[src/rtl/color_addr_gen.sv]
// Strided two-level address generator: issues base + f*feat_stride + l*line_stride over a job.
// Optional stall counter output enabled by defining COLOR_ADDR_GEN_STALL_CNT_EN.
//
// state   | meaning
// --------+-------------------------------------------------------------
// ST_IDLE | waiting for start_i; config inputs latched on acceptance
// ST_RUN  | presenting addresses on the valid/ready stream
// ST_DONE | one-cycle done_o pulse, then back to idle
module color_addr_gen #(
  parameter int ADDR_W = 32,
  parameter int CNT_W  = 16
) (
  input  logic              clk_i,
  input  logic              rst_ni,
  input  logic              start_i,
  input  logic [ADDR_W-1:0] base_addr_i,
  input  logic [ADDR_W-1:0] line_stride_i,
  input  logic [CNT_W-1:0]  line_length_i,
  input  logic [ADDR_W-1:0] feat_stride_i,
  input  logic [CNT_W-1:0]  feat_length_i,
  input  logic [CNT_W-1:0]  trans_size_i,
  output logic [ADDR_W-1:0] addr_o,
  output logic              addr_valid_o,
  input  logic              addr_ready_i,
  output logic              busy_o,
  output logic              done_o
`ifdef COLOR_ADDR_GEN_STALL_CNT_EN
  ,
  output logic [CNT_W-1:0]  stall_cnt_o
`endif
);

  localparam logic [CNT_W-1:0] CNT_ONE = CNT_W'(1);

  typedef enum logic [1:0] {ST_IDLE, ST_RUN, ST_DONE} state_t;

  state_t r_state;
  state_t w_next;

  logic [ADDR_W-1:0] r_base;
  logic [ADDR_W-1:0] r_line_stride;
  logic [ADDR_W-1:0] r_feat_stride;
  logic [CNT_W-1:0]  r_line_last;
  logic [CNT_W-1:0]  r_feat_last;
  logic [CNT_W-1:0]  r_remain;
  logic [CNT_W-1:0]  r_l;
  logic [CNT_W-1:0]  r_f;
  logic [ADDR_W-1:0] r_addr;
  logic [ADDR_W-1:0] r_line_addr;

  logic w_start;
  logic w_xfer;
  logic w_line_end;
  logic w_feat_end;
  logic [ADDR_W-1:0] w_next_line_addr;

  assign w_start          = (r_state == ST_IDLE) && start_i;
  assign w_xfer           = (r_state == ST_RUN) && addr_ready_i;
  assign w_line_end       = (r_l == r_line_last);
  assign w_feat_end       = (r_f == r_feat_last);
  assign w_next_line_addr = r_line_addr + r_feat_stride;

  assign addr_o       = r_addr;
  assign addr_valid_o = (r_state == ST_RUN);
  assign busy_o       = (r_state != ST_IDLE);
  assign done_o       = (r_state == ST_DONE);

  always_ff @(posedge clk_i or negedge rst_ni) begin
    if (!rst_ni) r_state <= ST_IDLE;
    else         r_state <= w_next;
  end

  always_comb begin
    w_next = r_state;
    case (r_state)
      ST_IDLE: if (start_i) w_next = (trans_size_i == '0) ? ST_DONE : ST_RUN;
      ST_RUN:  if (w_xfer && (r_remain == CNT_ONE)) w_next = ST_DONE;
      ST_DONE: w_next = ST_IDLE;
      default: w_next = ST_IDLE;
    endcase
  end

  // Lengths of zero behave as one, so the stored "last index" is simply 0 for them.
  always_ff @(posedge clk_i or negedge rst_ni) begin
    if (!rst_ni) begin
      r_base        <= '0;
      r_line_stride <= '0;
      r_feat_stride <= '0;
      r_line_last   <= '0;
      r_feat_last   <= '0;
      r_remain      <= '0;
      r_l           <= '0;
      r_f           <= '0;
      r_addr        <= '0;
      r_line_addr   <= '0;
    end else if (w_start) begin
      r_base        <= base_addr_i;
      r_line_stride <= line_stride_i;
      r_feat_stride <= feat_stride_i;
      r_line_last   <= (line_length_i == '0) ? '0 : line_length_i - CNT_ONE;
      r_feat_last   <= (feat_length_i == '0) ? '0 : feat_length_i - CNT_ONE;
      r_remain      <= trans_size_i;
      r_l           <= '0;
      r_f           <= '0;
      r_addr        <= base_addr_i;
      r_line_addr   <= base_addr_i;
    end else if (w_xfer) begin
      r_remain <= r_remain - CNT_ONE;
      if (!w_line_end) begin
        r_l    <= r_l + CNT_ONE;
        r_addr <= r_addr + r_line_stride;
      end else begin
        r_l <= '0;
        if (w_feat_end) begin
          r_f         <= '0;
          r_addr      <= r_base;
          r_line_addr <= r_base;
        end else begin
          r_f         <= r_f + CNT_ONE;
          r_addr      <= w_next_line_addr;
          r_line_addr <= w_next_line_addr;
        end
      end
    end
  end

`ifdef COLOR_ADDR_GEN_STALL_CNT_EN
  logic [CNT_W-1:0] r_stall_cnt;

  always_ff @(posedge clk_i or negedge rst_ni) begin
    if (!rst_ni)                                   r_stall_cnt <= '0;
    else if (w_start)                              r_stall_cnt <= '0;
    else if ((r_state == ST_RUN) && !addr_ready_i && (r_stall_cnt != '1))
                                                   r_stall_cnt <= r_stall_cnt + CNT_ONE;
  end

  assign stall_cnt_o = r_stall_cnt;
`endif

endmodule
[config.mk]
export PLATFORM = ihp-sg13g2
export DESIGN_NAME = color_addr_gen
export DESIGN_NICKNAME = d
export VERILOG_FILES = /design/src/rtl/color_addr_gen.sv
export SDC_FILE = /design/constraint.sdc
export NUM_CORES = 1
export LEC_CHECK = 0
export ABC_CLOCK_PERIOD_IN_PS = 3150
export BUFFER_PORTS_ARGS = -buffer_cell sg13g2_buf_2
export CELL_PAD_IN_SITES_DETAIL_PLACEMENT = 2
export CELL_PAD_IN_SITES_GLOBAL_PLACEMENT = 2
export CORE_ASPECT_RATIO = 1.2
export CORE_UTILIZATION = 39
export CTS_CLUSTER_DIAMETER = 60
export CTS_CLUSTER_SIZE = 7
export DETAILED_ROUTE_END_ITERATION = 10
export PLACE_DENSITY_LB_ADDON = 0.12
export RECOVER_POWER = 25
export SLEW_MARGIN = 20
export SYNTH_ARGS = -nofsm -noshare
export SYNTH_HDL_FRONTEND = slang
export SYNTH_SLANG_ARGS = --single-unit
export TNS_END_PERCENT = 10
[constraint.sdc]
create_clock -name clk_i -period 3.15 [get_ports clk_i]
set_input_delay 0.4725 -clock clk_i [delete_from_list [all_inputs] [get_ports clk_i]]
set_output_delay 0.4725 -clock clk_i [all_outputs]
set_load 0.02 [all_outputs]
==> out/qor.txt, run 1 <==
Metal4 wire length: 1160 microns
most frequent cells in the layout: o21ai_1 (262), dfrbpq_1 (242), nand2_1 (209), buf_2 (186), buf_1 (138)
Flop pwr share: 42.7%
setup violators final: 0
Hold Violations, Final: 0
CP delay by family, top: compound AO/OA/AOI/OAI gates
H-tree levels: 3
Mapped Nets: 2,037
clock-pin slew on the worst setup and hold paths: 0.02 ns
area leader, netlist: dfrbpq_1
commonest non-fill, non-tap cell in the layout: o21ai_1
Slew HR: 76.4%
proportion of layout cells with a drive suffix above 1: 13.1%
simple-gate area share of the yosys netlist: 18.6%
Syn Area/Cell: 15.0 sq um
clock root cell: buf_16
max-cap violation count: 0
FF+latch count, synth: 242
critical path class: flop to flop
Leak Pwr: 2640 nW
Wirelength per Cell: 35.4 microns
WP depth: 13
R2R Setup Slk: 0.43 ns
most frequent CP cell: a22oi_1
WL Metal3: 29,500 microns
Routed WL: 72,500 microns
Syn. warnings: 1
number of global-route vias before repair: 14,500
DRT Metal2 WL: 41,900 microns
largest net degree at the start of global routing: 9
largest family of logic cells by synthesized area: simple AND/OR/NAND/NOR gates
Global Route Usage Sum: 10.2%
CP required: 3.28 ns
Comb pwr share: 35.7%
number of port buffers: 182
share of the synthesized area in the top cell type: 41.9%
Endpoint, Worst Hold: r_base[7]
# IOs: 183
Clock Skew: 0.00537 ns
Critical Path End Type: flop
Initial DRT Pass Iterations: 5
Sw Share: 33.5%
Initial Utilization: 39.6%
Worst-Skew Late Latency: 0.27 ns
Clock Sink Count: 242
register area share after synthesis: 41.9%
Die ar.: 92,700 sq um
routed vias: 13,500
die width: 281 microns
Main synth FF type: dfrbpq_1
number of library cell types mapped by synthesis: 40
Final TNS setup: 0 ns
unrepaired setup endpoints after global routing: false
crit start category: flop
slowest cell delay on critical path: 0.34 ns
Final GP Congestion: 0.495
XOR/XNOR share of the synthesized area: 8.62%
Max Freq: 368 MHz
hold path depth: 2
Area contributors post-synth: dfrbpq_1 (42%), o21ai_1 (8.4%), xnor2_1 (5.6%)
Net Sw Power: 0.00547 W
PwrDens: 523 nW/um^2
initial antenna violation count: 0
CORE AREA: 71,400 sq um
crit-path cells: a22oi_1, or4_1, nand4_1, buf_1, a22oi_1, or3_2, a221oi_1, o21ai_1, and2_1, a221oi_1, a22oi_1, mux2_1, nor4_2
Power Total: 0.0163 W
CTS tree: built
crit path buf inv count: 1
post-CTS resize count: 0
vias per cell: 6.58
CTS Hold Bufs: 0
Post-CTS Setup Bufs: 0
global route overflow: 0
period utilisation layout: 86.3%
Die H: 330 microns
residual DRC count: 0
worst reg-to-reg path cell count: 13
area delta synth->final: 10.3%
row cnt: 77
reg2reg start: r_line_stride[1]
mux contribution to synthesized area: 4.23%
Num CTS Buffers: 49
Pins Over Slew Limit: 0
compound-cell area share of the yosys netlist: 17.1%
clock share of power: 21.6%
CP max-delay cell: a221oi_1
synthesized area: 28,300 sq um
maximum VDD drop: 0.0112 V
Routed Antenna Nets: 0
HP Start: r_base[7]
Internal: 0.0109 W
CP arrival: 2.85 ns
Min-Delay Path Class: flop to flop
crit path max fanout: 6
synthesized instance count: 1,889
pins over their fanout limit: 0
Well Taps: 0
diode count: 0
final layout net count: 2,181
status: complete, no violations
min Tclk post-route: 2.72 ns
Max Buffers Root-to-Sink: 3
Iter 0 DRT Violations: 619
reg2reg end: addr_o[31]
HPWL after DPL: 58,600 microns
Slew @ Worst Pin: 0.591 ns
first-pass GRT wire length: 109,000 microns
==> power by group through the flow <==
stage               logic [W]  registers (W)  clock network (W)
floorplan             0.00503        0.00642                  0
global placement      0.00561        0.00695                  0
detailed placement    0.00579        0.00699                  0
CTS                   0.00584        0.00698            0.00356
global route          0.00647        0.00712            0.00368
finish                0.00583        0.00697            0.00354
==> tightest hold or removal path: cells and delay by family (launching register included) <==
family             cells  cell delay [ns]
DFF                    1             0.17
AOI/OAI and AO/OA      1             0.04
and+or+nand+nor        1             0.04
==> registers in the layout, indices dropped and copies added, names as in the netlist <==
signal	cells
r_state	2
r_l	16
addr_o	32
r_remain	16
r_base	32
r_line_addr	32
r_line_stride	32
r_f	16
r_feat_last	16
r_line_last	16
r_feat_stride	32
==> cells by family (layout without fill, tap and decap cells) <==
logic type	after synthesis	after routing
muxes	66	66
buffers and inverters	321	479
DFF	242	242
AOI/OAI and AO/OA	485	485
and+or+nand+nor	607	607
xor gates and xnor gates	168	168
==> synth_stat cells, types with 24 or more instances <==
library cell  number
a21o_1            35
a21oi_1          108
a221oi_1          41
a22oi_1           37
and2_1            33
buf_1            160
buf_2             33
dfrbpq_1         242
inv_1             89
mux2_1            66
nand2_1          209
nand3_1           49
nand4_1           29
nor2_1           112
nor2b_1           24
nor3_1            33
o21ai_1          262
or2_1             26
xnor2_1          110
xor2_1            58
==> worst max path at each step <==
stage                      from        endpoint  slack, ns
2_1_floorplan         addr_o[3]      addr_o[31]       0.86
3_3_place_gp   line_length_i[0]  r_line_last[8]       0.45
3_5_place_dp   line_length_i[0]  r_line_last[7]       0.38
4_1_cts               addr_o[2]      addr_o[31]       0.38
5_1_grt        r_line_stride[1]      addr_o[31]       0.10
6_report       r_line_stride[1]      addr_o[31]       0.43
==> through the flow <==
stage                     hold slack (ns)  utilization (%)  setup slack (ns)  std cells  cell area (sq um)
after floorplan                     0.264                -             0.862       1889              28300
after global placement              0.276             40.3             0.455       1982              28800
after detailed placement            0.279             40.3             0.377       1982              28800
after CTS                           0.287             43.7             0.377       2047              31200
after global routing                0.301             43.7             0.103       2047              31200
final                               0.287             43.7             0.431       2047              31200
==> cell type report <==
type | instances | area [sq um]
fillers | 4734 | 40200
clock inverters | 11 | 78.0
flip-flops and latches | 242 | 11900
repair buffers | 324 | 2690
clock buffers | 54 | 2360
inverters | 90 | 495
multi-input cells | 1326 | 13700
==> routing by layer <==
layer / vias to the layer above / track usage [%] / share of wire (%)
Metal1: 6870 / - / -
Metal2: 6438 / 27.5 / 58
Metal3: 155 / 14.6 / 41
Metal4: 0 / 0.174 / 1.6
Metal5: - / 0 / 0
Power figures use the tool's default switching activity.
==> run 2: changes to the inputs <==
Settings changed: CORE_UTILIZATION 39 to 40, CTS_BUF_LIST set to sg13g2_buf_8.
==> out/qor.txt, run 2 (same netlist as run 1, synthesis figures left out) <==
Initial Utilization: 40.6% (was 39.6%)
commonest non-fill, non-tap cell in the layout: o21ai_1 (unchanged)
Global Route Usage Sum: 10.4% (was 10.2%)
Wirelength per Cell: 35.5 microns (was 35.4 microns)
number of port buffers: 182 (unchanged)
CP arrival: 2.98 ns (was 2.85 ns)
max-cap violation count: 0 (unchanged)
Metal2 GRT Util: 28.3% (was 27.5%)
number of global-route vias before repair: 14,500 (about the same)
routed vias: 13,500 (about the same)
Routed WL: 72,500 microns (about the same)
Clock Skew: 0.0143 ns (was 0.00537 ns)
HP Start: r_feat_last[3] (was r_base[7])
reg2reg end: addr_o[29] (was addr_o[31])
Fill cells: 4,676 (was 4,734)
hold path depth: 2 (unchanged)
diode count: 0 (unchanged)
Pins Over Slew Limit: 0 (unchanged)
Endpoint, Worst Hold: r_feat_last[3] (was r_base[7])
clock-pin slew on the worst setup and hold paths: 0.03 ns (was 0.02 ns)
crit-path cells: xor2_1, nand4_1, nor3_1, nand4_1, nor2b_1, a221oi_1, o21ai_1, and3_1, nor3_1, nor2_1, a221oi_1, a22oi_1 (was a22oi_1, or4_1, nand4_1, buf_1, a22oi_1, or3_2, a221oi_1, o21ai_1, and2_1, a221oi_1, a22oi_1, mux2_1, nor4_2)
reg2reg start: r_line_addr[14] (was r_line_stride[1])
Die ar.: 90,700 sq um (was 92,700 sq um)
CORE AREA: 69,600 sq um (was 71,400 sq um)
Slew HR: 77.4% (was 76.4%)
Critical Path End Type: flop (unchanged)
min Tclk post-route: 2.82 ns (was 2.72 ns)
Final GP Congestion: 0.493 (was 0.495)
CTS Hold Bufs: 0 (unchanged)
vias per cell: 6.60 (was 6.58)
Min-Delay Path Class: flop to flop (unchanged)
Metal4 wire length: 1080 microns (was 1160 microns)
Num CTS Buffers: 47 (was 49)
period utilisation layout: 89.6% (was 86.3%)
Well Taps: 0 (unchanged)
critical path class: flop to flop (unchanged)
most frequent cells in the layout: o21ai_1 (262), dfrbpq_1 (242), nand2_1 (209), buf_2 (181), buf_1 (142) (was o21ai_1 (262), dfrbpq_1 (242), nand2_1 (209), buf_2 (186), buf_1 (138))
CTS tree: built (unchanged)
Worst-Skew Late Latency: 0.31 ns (was 0.27 ns)
clock root cell: buf_8 (was buf_16)
initial antenna violation count: 0 (unchanged)
PwrDens: 494 nW/um^2 (was 523 nW/um^2)
Final Core Density: 43.2% (was 43.7%)
Max Buffers Root-to-Sink: 3 (unchanged)
unrepaired setup endpoints after global routing: false (unchanged)
pins over their fanout limit: 0 (unchanged)
maximum VDD drop: 0.0122 V (was 0.0112 V)
Iter 0 DRT Violations: 800 (was 619)
Die H: 326 microns (was 330 microns)
crit start category: flop (unchanged)
CP required: 3.31 ns (was 3.28 ns)
Routed Antenna Nets: 0 (unchanged)
Initial DRT Pass Iterations: 5 (unchanged)
global route overflow: 0 (unchanged)
setup violators final: 0 (unchanged)
H-tree levels: 3 (unchanged)
R2R Setup Slk: 0.33 ns (was 0.43 ns)
crit path max fanout: 7 (was 6)
Metal4 Usage GRT: 0.0235% (was 0.174%)
proportion of layout cells with a drive suffix above 1: 12.9% (was 13.1%)
row cnt: 76 (was 77)
DRT Metal2 WL: 42,500 microns (was 41,900 microns)
final layout net count: 2,181 (unchanged)
WL Metal3: 28,900 microns (was 29,500 microns)
area delta synth->final: 6.26% (was 10.3%)
first-pass GRT wire length: 109,000 microns (about the same)
most used routing layer: Metal2 (unchanged)
Max Freq: 354 MHz (was 368 MHz)
HPWL after DPL: 58,500 microns (was 58,600 microns)
status: complete, no violations (unchanged)
Hold Violations, Final: 0 (unchanged)
slowest cell delay on critical path: 0.32 ns (was 0.34 ns)
die width: 278 microns (was 281 microns)
Leak Pwr: 2570 nW (was 2640 nW)
residual DRC count: 0 (unchanged)
# IOs: 183 (unchanged)
CP max-delay cell: nand4_1 (was a221oi_1)
largest net degree at the start of global routing: 9 (unchanged)
worst reg-to-reg path cell count: 12 (was 13)
Clock Sink Count: 242 (unchanged)
Slew @ Worst Pin: 0.567 ns (was 0.591 ns)
Metal3 Resource Use GR: 14.6% (about the same)
Final TNS setup: 0 ns (unchanged)
post-CTS resize count: 0 (unchanged)
Post-CTS Setup Bufs: 0 (unchanged)
-- run 2: per-layer routing --
layer | share of wire, % | up-vias
Metal3 | 40 | 172
Metal1 | - | 6858
Metal2 | 59 | 6460
Metal4 | 1.5 | 0
Metal5 | 0 | -
-- run 2: how the worst max path moves through the flow --
stage                                  from             end  slack [ns]
after global placement     line_length_i[0]  r_line_last[7]        0.45
after global routing      r_feat_stride[16]      addr_o[29]        0.08
final                       r_line_addr[14]      addr_o[29]        0.33
after detailed placement    r_line_addr[14]      addr_o[29]        0.37
after CTS                   r_line_addr[14]      addr_o[29]        0.35
after floorplan                   addr_o[3]      addr_o[31]        0.86
-- run 2: final cells by class --
class	count	area, sq um	area share (%)
inverter	90	495	1.65
timing repair buffer	326	2720	9.03
clock buffer	51	1200	4.00
multi-input combinational	1326	13700	45.7
sequential	242	11900	39.4
clock inverter	9	65.3	0.217
-- run 2: through the flow --
| stage | power [W] | hold slack, ns | area, sq um | std cells | setup WS (ns) |
|---|---|---|---|---|---|
| finish | 0.0148 | 0.291 | 30100 | 2044 | 0.329 |
| global route | 0.0158 | 0.301 | 30100 | 2044 | 0.0819 |
| CTS | 0.0149 | 0.296 | 30100 | 2044 | 0.353 |
| detailed placement | 0.0127 | 0.288 | 28800 | 1984 | 0.372 |
| global placement | 0.0125 | 0.275 | 28800 | 1984 | 0.450 |
| floorplan | 0.0114 | 0.264 | 28300 | 1889 | 0.862 |
-- run 2: critical path, delay by kind of cell, from the launching register on --
family	cells	cell delay, ns
AND/OR/NAND/NOR	7	1.33
AO/OA/AOI/OAI	4	0.92
XOR/XNOR	1	0.20
flip-flops	1	0.23
-- run 2: power breakdown --
part           switching [W]  internal (W)
Combinational        0.00328       0.00250
Clock               0.000904       0.00120
Sequential           0.00101       0.00595
